This run uses the ASAP7 PDK with modified .lib files. The gates' delay, capacitance and power values were changed, so the results differ from those of the original ASAP7. The other PDK files (.lef, .gds, wire RC) are unchanged.

--- src/rtl/stage_three_if.sv ---
// Operand-stage bus: decode-side S1 fields, write-back port, and the registered S2 fields toward the ALU.
interface stage_three_if;
  logic [4:0]  S1_RD1;
  logic [4:0]  S1_RD2;
  logic [15:0] S1_IMM;
  logic        S1_DataSource;
  logic [2:0]  S1_ALUOP;
  logic [4:0]  S1_WS;
  logic        S1_WE;
  logic [4:0]  WB_WA;
  logic [31:0] WB_WD;
  logic        WB_WE;
  logic [31:0] S2_OpA;
  logic [31:0] S2_OpB;
  logic [2:0]  S2_ALUOP;
  logic [4:0]  S2_WS;
  logic        S2_WE;

  // No valid/ready: the stage captures S1_* on every rising edge and presents
  // the result on S2_* one cycle later; WB_* is sampled on the same edge.
  modport master (
    output S1_RD1, S1_RD2, S1_IMM, S1_DataSource, S1_ALUOP, S1_WS, S1_WE,
    output WB_WA, WB_WD, WB_WE,
    input  S2_OpA, S2_OpB, S2_ALUOP, S2_WS, S2_WE
  );

  modport slave (
    input  S1_RD1, S1_RD2, S1_IMM, S1_DataSource, S1_ALUOP, S1_WS, S1_WE,
    input  WB_WA, WB_WD, WB_WE,
    output S2_OpA, S2_OpB, S2_ALUOP, S2_WS, S2_WE
  );
endinterface

--- src/rtl/stage_three.sv ---
// Register-read/operand stage: 32x32 register file, immediate sign-extension, operand B select.
// Optional macro STAGE_THREE_BYPASS_EN forwards same-cycle write-back data to the read ports.
module stage_three (
    input logic         clk,
    input logic         reset,
    stage_three_if.slave bus
);

    logic [31:0] regs_q [32];
    logic [31:0] rd_a, rd_b, imm_sext;
    logic [31:0] opa_d, opa_q, opb_d, opb_q;
    logic [2:0]  aluop_q;
    logic [4:0]  ws_q;
    logic        we_q;
    logic        wb_write;

    assign wb_write = bus.WB_WE && (bus.WB_WA != 5'd0);
    assign imm_sext = {{16{bus.S1_IMM[15]}}, bus.S1_IMM};

    // Entry 0 is never written, so it stays at its reset value of zero.
    always_ff @(posedge clk or posedge reset) begin
        if (reset) begin
            for (int i = 0; i < 32; i++) regs_q[i] <= '0;
        end else if (wb_write) begin
            regs_q[bus.WB_WA] <= bus.WB_WD;
        end
    end

    always_comb begin
        rd_a = (bus.S1_RD1 == 5'd0) ? 32'd0 : regs_q[bus.S1_RD1];
        rd_b = (bus.S1_RD2 == 5'd0) ? 32'd0 : regs_q[bus.S1_RD2];
`ifdef STAGE_THREE_BYPASS_EN
        // wb_write already excludes address 0, so r0 is never forwarded.
        if (wb_write && (bus.WB_WA == bus.S1_RD1)) rd_a = bus.WB_WD;
        if (wb_write && (bus.WB_WA == bus.S1_RD2)) rd_b = bus.WB_WD;
`endif
        opa_d = rd_a;
        opb_d = bus.S1_DataSource ? imm_sext : rd_b;
    end

    always_ff @(posedge clk or posedge reset) begin
        if (reset) begin
            opa_q   <= '0;
            opb_q   <= '0;
            aluop_q <= '0;
            ws_q    <= '0;
            we_q    <= 1'b0;
        end else begin
            opa_q   <= opa_d;
            opb_q   <= opb_d;
            aluop_q <= bus.S1_ALUOP;
            ws_q    <= bus.S1_WS;
            we_q    <= bus.S1_WE;
        end
    end

    assign bus.S2_OpA   = opa_q;
    assign bus.S2_OpB   = opb_q;
    assign bus.S2_ALUOP = aluop_q;
    assign bus.S2_WS    = ws_q;
    assign bus.S2_WE    = we_q;

endmodule

--- src/flat_wrapper.sv ---
// flat-port wrapper written by rule: the top's interface ports become plain ports
module stage_three_flat 
  (clk, reset, bus_S1_RD1, bus_S1_RD2, bus_S1_IMM, bus_S1_DataSource, bus_S1_ALUOP, bus_S1_WS, bus_S1_WE, bus_WB_WA, bus_WB_WD, bus_WB_WE, bus_S2_OpA, bus_S2_OpB, bus_S2_ALUOP, bus_S2_WS, bus_S2_WE);
  stage_three_if bus_i ();
  input logic clk;
  input logic reset;
  input wire logic [$bits(bus_i.S1_RD1)-1:0] bus_S1_RD1;
  input wire logic [$bits(bus_i.S1_RD2)-1:0] bus_S1_RD2;
  input wire logic [$bits(bus_i.S1_IMM)-1:0] bus_S1_IMM;
  input wire logic [$bits(bus_i.S1_DataSource)-1:0] bus_S1_DataSource;
  input wire logic [$bits(bus_i.S1_ALUOP)-1:0] bus_S1_ALUOP;
  input wire logic [$bits(bus_i.S1_WS)-1:0] bus_S1_WS;
  input wire logic [$bits(bus_i.S1_WE)-1:0] bus_S1_WE;
  input wire logic [$bits(bus_i.WB_WA)-1:0] bus_WB_WA;
  input wire logic [$bits(bus_i.WB_WD)-1:0] bus_WB_WD;
  input wire logic [$bits(bus_i.WB_WE)-1:0] bus_WB_WE;
  output wire logic [$bits(bus_i.S2_OpA)-1:0] bus_S2_OpA;
  output wire logic [$bits(bus_i.S2_OpB)-1:0] bus_S2_OpB;
  output wire logic [$bits(bus_i.S2_ALUOP)-1:0] bus_S2_ALUOP;
  output wire logic [$bits(bus_i.S2_WS)-1:0] bus_S2_WS;
  output wire logic [$bits(bus_i.S2_WE)-1:0] bus_S2_WE;
  assign bus_i.S1_RD1 = bus_S1_RD1;
  assign bus_i.S1_RD2 = bus_S1_RD2;
  assign bus_i.S1_IMM = bus_S1_IMM;
  assign bus_i.S1_DataSource = bus_S1_DataSource;
  assign bus_i.S1_ALUOP = bus_S1_ALUOP;
  assign bus_i.S1_WS = bus_S1_WS;
  assign bus_i.S1_WE = bus_S1_WE;
  assign bus_i.WB_WA = bus_WB_WA;
  assign bus_i.WB_WD = bus_WB_WD;
  assign bus_i.WB_WE = bus_WB_WE;
  assign bus_S2_OpA = bus_i.S2_OpA;
  assign bus_S2_OpB = bus_i.S2_OpB;
  assign bus_S2_ALUOP = bus_i.S2_ALUOP;
  assign bus_S2_WS = bus_i.S2_WS;
  assign bus_S2_WE = bus_i.S2_WE;
  stage_three u_core (.clk(clk), .reset(reset), .bus(bus_i));
endmodule
--- config.mk ---
export PLATFORM = asap7
export DESIGN_NAME = stage_three_flat
export DESIGN_NICKNAME = d
export VERILOG_FILES = /design/src/rtl/stage_three_if.sv /design/src/rtl/stage_three.sv /design/src/flat_wrapper.sv
export SDC_FILE = /design/constraint.sdc
export NUM_CORES = 2
export LEC_CHECK = 0
export ABC_AREA = 1
export BC_NLDM_LIB_FILES = /design/modified/asap7sc7p5t_AO_RVT_FF_nldm_211120.lib /design/modified/asap7sc7p5t_INVBUF_RVT_FF_nldm_220122.lib /design/modified/asap7sc7p5t_OA_RVT_FF_nldm_211120.lib /design/modified/asap7sc7p5t_SIMPLE_RVT_FF_nldm_211120.lib /design/modified/asap7sc7p5t_SEQ_RVT_FF_nldm_220123.lib
export CORE_ASPECT_RATIO = 0.7
export CORE_MARGIN = 1.2
export CORE_UTILIZATION = 50
export CORNER = BC
export CTS_CLUSTER_DIAMETER = 50
export DETAILED_ROUTE_END_ITERATION = 16
export DONT_BUFFER_PORTS = 1
export PLACE_DENSITY = 0.69
export SYNTH_ARGS = -nofsm -noshare
export SYNTH_HDL_FRONTEND = slang
export SYNTH_SLANG_ARGS = --single-unit
--- constraint.sdc ---
# times in ps, capacitances in fF
create_clock -name clk -period 3800 [get_ports clk]
set_clock_uncertainty 5 [all_clocks]
set_input_delay 1140 -clock clk [delete_from_list [all_inputs] [get_ports clk]]
set_output_delay 1140 -clock clk [all_outputs]
set_load 2 [all_outputs]
--- asap7_excerpts/config.mk ---
# Some lines of asap7/config.mk
# The design's config.mk overrides what is set with ?=.
export DONT_USE_CELLS          = *x1p*_ASAP7* *xp*_ASAP7*
export DONT_USE_CELLS          += SDF* ICG*
export MIN_ROUTING_LAYER       ?= M2
export MIN_CLK_ROUTING_LAYER   ?= M4
export MAX_ROUTING_LAYER       ?= M7
--- asap7_excerpts/tech.lef ---
# Some lines of asap7/lef/asap7_tech_1x_201209.lef
LAYER M2
  TYPE ROUTING ;
  DIRECTION HORIZONTAL ;
  WIDTH 0.018 ;
  PITCH 0.045 0.036 ;
END M2
LAYER M3
  TYPE ROUTING ;
  DIRECTION VERTICAL ;
  PITCH 0.036 ;
  WIDTH 0.018 ;
END M3
LAYER M4
  TYPE ROUTING ;
  DIRECTION HORIZONTAL ;
  PITCH 0.048 ;
  WIDTH 0.024 ;
END M4
LAYER M5
  TYPE ROUTING ;
  DIRECTION VERTICAL ;
  PITCH 0.048 ;
  WIDTH 0.024 ;
END M5
LAYER M6
  TYPE ROUTING ;
  DIRECTION HORIZONTAL ;
  PITCH 0.064 ;
  WIDTH 0.032 ;
END M6
LAYER M7
  TYPE ROUTING ;
  DIRECTION VERTICAL ;
  PITCH 0.064 ;
  WIDTH 0.032 ;
  TYPE ROUTING ;
  DIRECTION VERTICAL ;
END M7
# Some lines of asap7/lef/asap7sc7p5t_28_R_1x_220121a.lef
SITE asap7sc7p5t
  CLASS CORE ;
  SIZE 0.054 BY 0.270 ;
END asap7sc7p5t
--- asap7_excerpts/setRC.tcl ---
# Some lines of asap7/setRC.tcl
# Resistance in kohm and capacitance in fF, per um of wire. Final timing uses extracted values instead.
set_layer_rc -layer M2 -resistance 4.62311E-02 -capacitance 1.84542E-01
set_layer_rc -layer M3 -resistance 3.63251E-02 -capacitance 1.53955E-01
set_layer_rc -layer M4 -resistance 2.03083E-02 -capacitance 1.89434E-01
set_layer_rc -layer M5 -resistance 1.93005E-02 -capacitance 1.71593E-01
set_layer_rc -layer M6 -resistance 1.18619E-02 -capacitance 1.76146E-01
set_layer_rc -layer M7 -resistance 1.25311E-02 -capacitance 1.47030E-01
set_wire_rc -signal -resistance 3.23151E-02 -capacitance 1.73323E-01
set_wire_rc -clock -resistance 5.13971E-02 -capacitance 1.44549E-01
--- asap7_excerpts/modified/cells.lib ---
/* modified .lib: these are not the original PDK's values */
/* An excerpt, not the whole library; the values are the modified ones that the flow read. Cells:
   for some kinds of gate, the type with the most instances after synthesis. It also covers part of
   the worst setup path after layout. Delay tables are given for some arcs of that path, cut to the
   rows and columns near its slews and loads. The other tables are samples, cut to their first index
   points. All files have the units and conditions of the first. Everything else is left out. */
/* /design/modified/asap7sc7p5t_AO_RVT_FF_nldm_211120.lib (modified) */
library (asap7sc7p5t_AO_RVT_FF_nldm_211120) {
  delay_model : table_lookup;
  capacitive_load_unit (1,ff);
  leakage_power_unit : "1pW";
  time_unit : "1ps";
  voltage_unit : "1V";
  nom_voltage : 0.77;
  lu_table_template (delay_template_7x7_x1) {
    variable_1 : input_net_transition;
    variable_2 : total_output_net_capacitance;
  }
  cell (AO21x1_ASAP7_75t_R) {
    area : 0.08748;
    leakage_power () {
      value : 63.1516;
    }
    pin (Y) {
      direction : output;
      function : "(A1 * A2) + (B)";
      max_capacitance : 46.08;
    }
    pin (A1) {
      direction : input;
      capacitance : 0.830811;
    }
    pin (A2) {
      direction : input;
      capacitance : 0.849792;
    }
    pin (B) {
      direction : input;
      capacitance : 0.85018;
    }
  }
  cell (AOI21x1_ASAP7_75t_R) {
    area : 0.11664;
    pin (Y) {
      direction : output;
      function : "(!A1 * !B) + (!A2 * !B)";
      max_capacitance : 23.04;
      timing () {
        related_pin : "A1";
        timing_sense : negative_unate;
        timing_type : combinational;
        cell_fall (delay_template_7x7_x1) {
          index_1 ("20, 40");
          index_2 ("0.36, 0.72, 1.44, 2.88");
          values ( \
            "7.00731, 7.96417, 9.69208, 12.5668", \
            "8.70039, 9.95776, 12.2303, 16.0314" \
          );
        }
      }
    }
    pin (A1) {
      direction : input;
      capacitance : 1.66132;
    }
    pin (A2) {
      direction : input;
      capacitance : 1.46029;
    }
    pin (B) {
      direction : input;
      capacitance : 1.66377;
    }
  }
}
/* /design/modified/asap7sc7p5t_INVBUF_RVT_FF_nldm_220122.lib (modified) */
library (asap7sc7p5t_INVBUF_RVT_FF_nldm_211120) {
  lu_table_template (delay_template_7x7_x1) {
    variable_1 : input_net_transition;
    variable_2 : total_output_net_capacitance;
  }
  cell (BUFx2_ASAP7_75t_R) {
    area : 0.0729;
    leakage_power () {
      value : 86.1088;
    }
    pin (Y) {
      direction : output;
      function : "A";
      max_capacitance : 92.16;
    }
    pin (A) {
      direction : input;
      capacitance : 0.669369;
    }
  }
  cell (BUFx3_ASAP7_75t_R) {
    area : 0.08748;
    pin (Y) {
      direction : output;
      function : "A";
      max_capacitance : 92.16;
      timing () {
        related_pin : "A";
        timing_sense : positive_unate;
        timing_type : combinational;
        cell_rise (delay_template_7x7_x1) {
          index_1 ("160, 320");
          index_2 ("46.08, 92.16");
          values ( \
            "82.5471, 129.784", \
            "91.2784, 138.453" \
          );
        }
      }
    }
    pin (A) {
      direction : input;
      capacitance : 0.804475;
    }
  }
  cell (INVx1_ASAP7_75t_R) {
    area : 0.04374;
    leakage_power () {
      value : 31.6377;
    }
    pin (Y) {
      direction : output;
      function : "!A";
      max_capacitance : 46.08;
    }
    pin (A) {
      direction : input;
      capacitance : 0.854645;
    }
  }
  cell (INVx6_ASAP7_75t_R) {
    area : 0.11664;
    pin (Y) {
      direction : output;
      function : "!A";
      max_capacitance : 368.64;
      timing () {
        related_pin : "A";
        timing_sense : negative_unate;
        timing_type : combinational;
        cell_rise (delay_template_7x7_x1) {
          index_1 ("160, 320");
          index_2 ("46.08, 92.16");
          values ( \
            "49.8014, 72.9784", \
            "67.7806, 98.3236" \
          );
        }
      }
    }
    pin (A) {
      direction : input;
      capacitance : 4.83316;
    }
  }
}
/* /design/modified/asap7sc7p5t_OA_RVT_FF_nldm_211120.lib (modified) */
library (asap7sc7p5t_OA_RVT_FF_nldm_211120) {
  lu_table_template (delay_template_7x7_x1) {
    variable_1 : input_net_transition;
    variable_2 : total_output_net_capacitance;
  }
  power_lut_template (power_template_7x7_x1) {
    variable_1 : input_transition_time;
    variable_2 : total_output_net_capacitance;
  }
  cell (OAI21x1_ASAP7_75t_R) {
    area : 0.11664;
    leakage_power () {
      value : 125.457;
    }
    pin (Y) {
      direction : output;
      function : "(!A1 * !A2) + (!B)";
      max_capacitance : 46.08;
      timing () {
        related_pin : "A1";
        timing_sense : negative_unate;
        timing_type : combinational;
        cell_rise (delay_template_7x7_x1) {
          index_1 ("20, 40, 80");
          index_2 ("0.72, 1.44, 2.88");
          values ( \
            "10.5941, 12.7168, 16.3413", \
            "13.703, 16.464, 21.116", \
            "18.1115, 21.6815, 27.761" \
          );
        }
      }
      internal_power () {
        related_pin : "B";
        when : "(!A1 * A2)";
        rise_power (power_template_7x7_x1) {
          index_1 ("5, 10, 20");
          index_2 ("0.72, 1.44, 2.88");
          values ( \
            "0.784579, 0.79975, 0.82085", \
            "0.766404, 0.775558, 0.794901", \
            "0.766621, 0.773568, 0.780806" \
          );
        }
      }
    }
    pin (A1) {
      direction : input;
      capacitance : 1.35074;
    }
    pin (A2) {
      direction : input;
      capacitance : 1.17602;
    }
    pin (B) {
      direction : input;
      capacitance : 1.50299;
    }
  }
}
/* /design/modified/asap7sc7p5t_SIMPLE_RVT_FF_nldm_211120.lib (modified) */
library (asap7sc7p5t_SIMPLE_RVT_FF_nldm_250407) {
  lu_table_template (delay_template_7x7) {
    variable_1 : input_net_transition;
    variable_2 : total_output_net_capacitance;
  }
  power_lut_template (power_template_7x7) {
    variable_1 : input_transition_time;
    variable_2 : total_output_net_capacitance;
  }
  cell (AND3x1_ASAP7_75t_R) {
    area : 0.08748;
    cell_leakage_power : 65.7719;
    leakage_power () {
      value : 65.7719;
    }
    pin (Y) {
      direction : output;
      function : "(A * B * C)";
      max_capacitance : 46.08;
      timing () {
        related_pin : "A";
        timing_sense : positive_unate;
        timing_type : combinational;
        cell_rise (delay_template_7x7) {
          index_1 ("5, 10");
          index_2 ("0.72, 1.44");
          values ( \
            "12.5068, 14.5395", \
            "13.5039, 15.5253" \
          );
        }
      }
    }
    pin (A) {
      direction : input;
      capacitance : 0.836252;
    }
    pin (B) {
      direction : input;
      capacitance : 0.783932;
    }
    pin (C) {
      direction : input;
      capacitance : 0.826134;
    }
  }
  cell (NAND2x1_ASAP7_75t_R) {
    area : 0.08748;
    cell_leakage_power : 91.2785;
    leakage_power () {
      value : 91.2785;
    }
    pin (Y) {
      direction : output;
      function : "(!A) + (!B)";
      max_capacitance : 46.08;
      timing () {
        related_pin : "B";
        timing_sense : negative_unate;
        timing_type : combinational;
        cell_fall (delay_template_7x7) {
          index_1 ("10, 20");
          index_2 ("0.72, 1.44");
          values ( \
            "5.34456, 6.92029", \
            "6.47276, 8.56446" \
          );
        }
      }
      internal_power () {
        related_pin : "B";
        rise_power (power_template_7x7) {
          index_1 ("5, 10, 20");
          index_2 ("0.72, 1.44, 2.88");
          values ( \
            "0.32892, 0.359616, 0.387702", \
            "0.299994, 0.326626, 0.357603", \
            "0.289768, 0.3057, 0.327075" \
          );
        }
      }
    }
    pin (A) {
      direction : input;
      capacitance : 1.20846;
    }
    pin (B) {
      direction : input;
      capacitance : 1.21022;
    }
  }
  cell (NOR2x1_ASAP7_75t_R) {
    area : 0.08748;
    cell_leakage_power : 73.3966;
    leakage_power () {
      value : 73.3966;
    }
    pin (Y) {
      direction : output;
      function : "(!A * !B)";
      max_capacitance : 46.08;
      timing () {
        related_pin : "A";
        timing_sense : negative_unate;
        timing_type : combinational;
        cell_rise (delay_template_7x7) {
          index_1 ("5, 10, 20");
          index_2 ("0.72, 1.44, 2.88");
          values ( \
            "5.69748, 7.28375, 10.3863", \
            "6.72087, 8.35777, 11.4758", \
            "8.03932, 9.99096, 13.4556" \
          );
        }
      }
    }
    pin (A) {
      direction : input;
      capacitance : 1.66684;
    }
    pin (B) {
      direction : input;
      capacitance : 1.68941;
    }
  }
  cell (TIEHIx1_ASAP7_75t_R) {
    area : 0.04374;
    cell_leakage_power : 0.873494;
    leakage_power () {
      value : 0.873494;
    }
    pin (H) {
      direction : output;
      function : "1";
    }
  }
}
/* /design/modified/asap7sc7p5t_SEQ_RVT_FF_nldm_220123.lib (modified) */
library (asap7sc7p5t_SEQ_RVT_FF_nldm_220123) {
  lu_table_template (delay_template_7x7) {
    variable_1 : input_net_transition;
    variable_2 : total_output_net_capacitance;
  }
  power_lut_template (passive_power_template_7x1) {
    variable_1 : input_transition_time;
  }
  cell (DFFASRHQNx1_ASAP7_75t_R) {
    area : 0.37908;
    leakage_power () {
      value : 265.033;
    }
    pin (QN) {
      direction : output;
      function : "IQN";
      max_capacitance : 46.08;
      timing () {
        related_pin : "CLK";
        timing_sense : non_unate;
        timing_type : rising_edge;
        cell_rise (delay_template_7x7) {
          index_1 ("5, 10, 20");
          index_2 ("0.72, 1.44");
          values ( \
            "44.3327, 48.571", \
            "46.1508, 50.4012", \
            "49.4002, 53.651" \
          );
        }
      }
    }
    pin (CLK) {
      direction : input;
      capacitance : 0.699381;
      internal_power () {
        when : "(!D * !RESETN * !SETN * !QN)";
        rise_power (passive_power_template_7x1) {
          index_1 ("5, 10");
          values ( \
            "0.464955, 0.458227" \
          );
        }
      }
    }
    pin (D) {
      direction : input;
      capacitance : 0.866566;
    }
    pin (RESETN) {
      direction : input;
      capacitance : 1.11604;
    }
    pin (SETN) {
      direction : input;
      capacitance : 1.6186;
    }
    ff (IQN,IQNN) {
      clear : "!SETN";
      clocked_on : "CLK";
      next_state : "!D";
      preset : "!RESETN";
    }
  }
}
# results with the modified .lib
[Word level (Yosys, flattened, before mapping)]
Index checks and enable logic that the tools add are counted.
Storage, ports and cells
  register bits: 1097
  output and inout port bits: 73
  logic and storage cells: 61
Operators by class
  $lt $le $gt $ge: 4
  muxes and demuxes: 12
  bitwise operators: 3
  reductions and logical operators: 5
Operators by type and width (number)
  $bwmux 1024: 1
  $bmux 32 s5: 2
  $mux 32: 8
  $demux 32 s5: 1
  $ge 6x6->1 const B: 3
  $not 5->6: 3
  $logic_not 5->1: 2
  $lt 6x1->1 const B: 1
  $reduce_bool 5->1: 1
  $logic_and 1x1->1: 2

[Logic depth before layout (Yosys ltp)]
  depth after elaboration: 6
  depth in mapped cells: 10
  mapped depth without buffers: 8

[Worst setup path before layout]
No wires, ideal clock.
  path kind: input -> register
  from: in bus_WB_WA[0]
  to: reg u_core.regs_q[264] (netlist bit)
  data arrival time: 1282.8 ps
  data required time: 3777.4 ps
  setup slack: 2494.6 ps
  stages: 7
  buffers on the path: 3
  cells stage by stage: BUFx3 -> AND3x1 -> BUFx3 -> NAND2x1 -> BUFx3 -> NAND2x1 -> OA21x2
Between the ends
  cells in the longest elaborated chain, start to end: 6
Ends and longest elaborated chain
  from (decl): RTL line flat_wrapper.sv:14  | input wire logic [$bits(bus_i.WB_WA)-1:0] bus_WB_WA;
  $not 5->6 (not written as such): RTL line stage_three.sv:25  | regs_q[bus.WB_WA] <= bus.WB_WD;
  $ge 6x6->1 (not written as such) or $lt 6x1->1 (tied branches): RTL line stage_three.sv:25
  $logic_and 1x1->1 (not written as such): RTL line stage_three.sv:25
  $mux 32 (not written as such): RTL line stage_three.sv:25
  $demux 32 s5: RTL line stage_three.sv:25
  $bwmux 1024: RTL line stage_three.sv:25
  to (signal, indexed assignment): RTL line stage_three.sv:25
  to (decl): RTL line stage_three.sv:9  | logic [31:0] regs_q [32];
Several ways; a longest one is shown, not always the timed one.
A chain may end at the register's enable or synchronous reset.

[Worst setup path in the final report]
  from: in bus_S1_RD1[0]
  to: reg u_core.opa_q[7], in the netlist u_core.bus.S2_OpA[7]
Between the ends
  cells in the longest elaborated chain, start to end: 5
Ends and longest elaborated chain
  from (decl): RTL line flat_wrapper.sv:7  | input wire logic [$bits(bus_i.S1_RD1)-1:0] bus_S1_RD1;
  $not 5->6 (not written as such): RTL line stage_three.sv:30  | rd_a = (bus.S1_RD1 == 5'd0) ? 32'd0 : regs_q[bus.S1_RD1];
  $bmux 32 s5: RTL line stage_three.sv:30
  $mux 32 (not written as such) (2 in a row): RTL line stage_three.sv:30
  $mux 32 *: RTL line stage_three.sv:30
  named net u_core.opa_d[7]: RTL line stage_three.sv:11  | logic [31:0] opa_d, opa_q, opb_d, opb_q;
  to (signal assigned): RTL line stage_three.sv:49  | opa_q <= opa_d;
  to (decl): RTL line stage_three.sv:11
The timed path passes the listed nets; every way through them passes the cells marked *. The select of a mux whose other input is x is not followed.

[Cells and area after synthesis, for the excerpt's cell types]
Cells by type
  NAND2x1: number 1208, area of all instances 105.676 um^2
  DFFASRHQNx1: number 1065, area of all instances 403.720 um^2
  AND3x1: number 768, area of all instances 67.185 um^2
  INVx1: number 690, area of all instances 30.181 um^2
  AO21x1: number 652, area of all instances 57.037 um^2
  OAI21x1: number 640, area of all instances 74.650 um^2
  AOI21x1: number 517, area of all instances 60.303 um^2
  BUFx2: number 510, area of all instances 37.179 um^2
  BUFx3: number 174, area of all instances 15.222 um^2
  NOR2x1: number 85, area of all instances 7.436 um^2
  TIEHIx1: number 1, area of all instances 0.044 um^2
  other types (15): number 1581, area of all instances 201.146 um^2
  all cells: number 7891, area of all instances 1059.776 um^2

[Cell delays on the worst setup path of the routed design]
Loads are pin plus wire capacitance. Wire resistance can move a delay away from a plain table lookup.
Start of the path
  path kind: input -> register
  input arrival: 1140.0 ps
Arcs
  BUFx24: timing arc A -> Y, edges fall -> fall, wire delay to the input 7.6 ps, input transition 23.9 ps, fanout 78, load 85.26 fF, arc delay 30.2 ps, arrival at the output 1177.7 ps
  BUFx24: timing arc A -> Y, edges fall -> fall, wire delay to the input 25.0 ps, input transition 91.8 ps, fanout 102, load 112.38 fF, arc delay 47.2 ps, arrival at the output 1249.9 ps
  INVx6: timing arc A -> Y, edges fall -> rise, wire delay to the input 101.1 ps, input transition 321.7 ps, fanout 34, load 55.76 fF, arc delay 67.5 ps, arrival at the output 1418.6 ps
  BUFx6f: timing arc A -> Y, edges rise -> rise, wire delay to the input 4.3 ps, input transition 109.6 ps, fanout 72, load 117.51 fF, arc delay 67.4 ps, arrival at the output 1490.3 ps
  BUFx3: timing arc A -> Y, edges rise -> rise, wire delay to the input 62.1 ps, input transition 242.5 ps, fanout 35, load 57.28 fF, arc delay 67.6 ps, arrival at the output 1620.1 ps
  BUFx3: timing arc A -> Y, edges rise -> rise, wire delay to the input 29.4 ps, input transition 179.3 ps, fanout 33, load 51.87 fF, arc delay 71.7 ps, arrival at the output 1721.1 ps
  BUFx3: timing arc A -> Y, edges rise -> rise, wire delay to the input 38.7 ps, input transition 180.1 ps, fanout 42, load 62.43 fF, arc delay 87.2 ps, arrival at the output 1847.0 ps
  AOI211x1: timing arc A2 -> Y, edges rise -> fall, wire delay to the input 29.6 ps, input transition 186.4 ps, fanout 1, load 1.54 fF, arc delay 36.7 ps, arrival at the output 1913.3 ps
  OAI21x1: timing arc A1 -> Y, edges fall -> rise, wire delay to the input 0.1 ps, input transition 42.7 ps, fanout 1, load 1.89 fF, arc delay 18.3 ps, arrival at the output 1931.7 ps
  AOI21x1: timing arc A1 -> Y, edges rise -> fall, wire delay to the input 0.2 ps, input transition 37.3 ps, fanout 1, load 1.43 fF, arc delay 11.8 ps, arrival at the output 1943.7 ps
  OAI21x1: timing arc A1 -> Y, edges fall -> rise, wire delay to the input 0.1 ps, input transition 33.1 ps, fanout 1, load 1.41 fF, arc delay 15.0 ps, arrival at the output 1958.9 ps
  NAND2x1: timing arc B -> Y, edges rise -> fall, wire delay to the input 0.1 ps, input transition 17.8 ps, fanout 1, load 1.07 fF, arc delay 7.1 ps, arrival at the output 1966.1 ps
At the end point
  data arrival time: 1966.3 ps
  data required time: 3882.6 ps
  setup slack: 1916.3 ps

# results with the modified .lib
==> key figures <==
Layout
  • Synthesis-to-layout area growth: 3.94%
  • Antenna diode instance count: 0
  • Most common library cell in the layout ignoring fill and taps: NAND2x1_ASAP7_75t_R
  • Post-route cell area: 1100 um2
  • Number of nets at the end of the flow: 8428
  • Commonest cells after routing, fill and taps aside: NAND2x1_ASAP7_75t_R (1191), DFFASRHQNx1_ASAP7_75t_R (1065), TIEHIx1_ASAP7_75t_R (1065), AND3x1_ASAP7_75t_R (763), INVx1_ASAP7_75t_R (685)
  • Final Instance Count excl. Fillers: 8824
  • Count of filler cells inserted in the layout: 10500
  • Fraction of final layout cells with drive strength greater than 1: 0.135

Setup path
  • Max FO, Critical Path: 102
  • Critical path type: in2reg
  • Required time worst endpoint: 3883 ps
  • Crit path launch type: primary input
  • Crit. End Element: flop
  • WP data arrival: 1966 ps

STA
  • Crit path time final: 1884 ps
  • Final number of hold-violating endpoints: 0
  • Total Negative Setup Slacks: 0 ps
  • Slew Limit Fails: 401
  • Setup repair after global routing missed its margin: false
  • Total of endpoints with negative setup slack in the final report: 0
  • Share of the clock period used by the worst path after layout: 0.496
  • Tightest Pin Transition: 545 ps
  • Achievable Freq: 531 MHz
  • Worst max-slew margin expressed relative to the limit: -0.702
  • Final-layout worst hold slack: 48.0 ps

Power and ir drop
  • Switching Fraction: 0.320
  • Internal power: 1.13 mW
  • Overall power consumption: 1.66 mW
  • Power Density: 1500 nW/um2
  • Part of the total power dissipated in the clock network: 0.279
  • Switching power total: 529 uW
  • Leakage power total: 619 nW
  • Reg power frac: 0.430
  • Worst-case vdd ir drop: 0.738 mV
  • Combinational group share of total power: 0.291

Die
  • Initial Utilization: 0.503
  • IO Count: 149
  • Die area: 2350 um2
  • Chip Width: 57.4 um
  • Site Rows: 142
  • Area of the core: 2110 um2
  • Die Ht: 40.9 um

Logic synthesis
  • Cell count after synthesis: 7891
  • Sequential area share after synthesis: 0.381
  • Area of the mapped netlist: 1060 um2
  • Unique cell type count in the Yosys netlist: 26
  • Most used DFF post-synth: DFFASRHQNx1_ASAP7_75t_R
  • Fraction of registers with async set/reset: 1.00
  • Yosys warnings: 1
  • Seq cells post-synth: 1065
  • Average cell area after synthesis: 0.134 um2

CTS
  • Worst-path clk slew: 21 ps
  • TritonCTS Sinks: 1065
  • CTS tree: built
  • Number of hold buffers added after cts: 0
  • Number of buffers created by CTS: 54
  • Clock H-tree levels: 2
  • PostCTS Resize Cnt: 0
  • Root Driver: BUFx16f_ASAP7_75t_R
  • Post-CTS Setup Inserts: 0
  • Later-pin clock latency in the skew report: 100 ps
  • Number of buffers on the longest clock path: 3

Drt
  • Vias per cell: 9.29
  • Vias after detailed routing: 82000
  • 1st-pass router iterations: 5
  • Drt wl/cell: 3.86 um
  • DRC: 0
  • Antenna-violating nets left: 0
  • Violation count after the first detailed-route iteration: 1853
  • Drt total wl: 34.1 mm

Status
  • Violations in the final reports: slew limit
  • Outcome: complete, but fails checks

Global route
  • Vias in the first global route: 68900
  • Congestion Overflow GR: 0
  • All-layer global routing usage: 0.169
  • First-pass GRT wire length: 47.6 mm
  • Pin count of the biggest net entering global routing: 180

Hold path
  • Class of the tightest hold or removal check: reg2reg

Placement
  • Port Buf Inserts: 0
  • Half-perimeter wire length after detailed placement: 18.2 mm
  • Post-placement cell count: 8717
  • Placer congestion estimate: 0.582
  • Placed Instance Area: 1070 um2

Flow run
  • Max Cap Violations: 0
-- final timing paths --
path                               startpoint                      to  slack (ps)  depth (start not counted)
max in group asynchronous               reset      u_core.regs_q[169]        2234                          6
min in group asynchronous               reset  u_core.bus.S2_ALUOP[2]        1022                          1
max                             bus_S1_RD1[0]    u_core.bus.S2_OpA[7]        1916                         12
min reg2reg                u_core.regs_q[978]      u_core.regs_q[978]          48                          2
min                        u_core.regs_q[978]      u_core.regs_q[978]          48                          2
max reg2reg                u_core.regs_q[301]   u_core.bus.S2_OpB[13]        3615                          6
-- layout make-up --
type	instances	area, um2	share of cell area
Clock inverter	14	1.12	0.00102
Tap cell	428	12.5	0.0113
Clock buffer	86	29.6	0.0269
Sequential cell	1065	404	0.367
Inverter	696	30.9	0.0281
Multi-Input combinational cell	5338	558	0.507
Tie cell	1065	46.6	0.0423
Timing Repair Buffer	132	18.8	0.0170
-- power groups by stage --
| stage | logic [mW] | registers, mW | clock network, mW |
|---|---|---|---|
| 2_1_floorplan | 0.442 | 0.767 | 0 |
| 3_3_place_gp | 0.468 | 0.724 | 0 |
| 3_5_place_dp | 0.471 | 0.725 | 0 |
| 4_1_cts | 0.472 | 0.711 | 0.459 |
| 5_1_grt | 0.494 | 0.716 | 0.472 |
| 6_report | 0.482 | 0.712 | 0.461 |
-- synthesized netlist by cell type (174+ instances only) --
cell type,number,area [um2]
OA21x2_ASAP7_75t_R,341,34.8
AOI211x1_ASAP7_75t_R,496,86.8
OAI21x1_ASAP7_75t_R,640,74.6
INVx1_ASAP7_75t_R,690,30.2
AOI21x1_ASAP7_75t_R,517,60.3
BUFx2_ASAP7_75t_R,510,37.2
AND2x2_ASAP7_75t_R,512,44.8
AND3x1_ASAP7_75t_R,768,67.2
NAND2x1_ASAP7_75t_R,1208,106
DFFASRHQNx1_ASAP7_75t_R,1065,404
AO21x1_ASAP7_75t_R,652,57.0
BUFx3_ASAP7_75t_R,174,15.2
-- registers in the layout, summed over array words and instances, names as in the netlist --
name                 count
u_core.bus.S2_OpA       32
u_core.bus.S2_WE         1
u_core.bus.S2_ALUOP      3
u_core.bus.S2_OpB       32
u_core.regs_q          992
u_core.bus.S2_WS         5
-- stage by stage --
step | utilization | setup slack, ps
global route | 0.523 | 1973
detailed placement | 0.507 | 1971
global placement | 0.507 | 1947
floorplan | - | 484
CTS | 0.521 | 2057
finish | 0.523 | 1916
-- kinds of logic after synthesis --
| logic type | synth area share |
|---|---|
| buffers and inverters | 0.0937 |
| other | 0.0000413 |
| AND/OR/NAND/NOR | 0.223 |
| AO/OA/AOI/OAI | 0.302 |
| flip-flops | 0.381 |
-- worst max-delay path: stages --
cell	delay, ps
BUFx24_ASAP7_75t_R	30
BUFx24_ASAP7_75t_R	47
INVx6_ASAP7_75t_R	68
BUFx6f_ASAP7_75t_R	67
BUFx3_ASAP7_75t_R	68
BUFx3_ASAP7_75t_R	72
BUFx3_ASAP7_75t_R	87
AOI211x1_ASAP7_75t_R	37
OAI21x1_ASAP7_75t_R	18
AOI21x1_ASAP7_75t_R	12
OAI21x1_ASAP7_75t_R	15
NAND2x1_ASAP7_75t_R	7
-- layer usage --
layer  global-route usage  routed length [um]  up-vias
M7                      0                   0        -
M6                      0                  48        2
M5                 0.0266                 875       28
M4                 0.0698                6410      692
M3                  0.336               16000     8733
M2                  0.399               10700    46400
M1                      -                   -    26200
No activity file was read; power rests on OpenSTA's default activity.
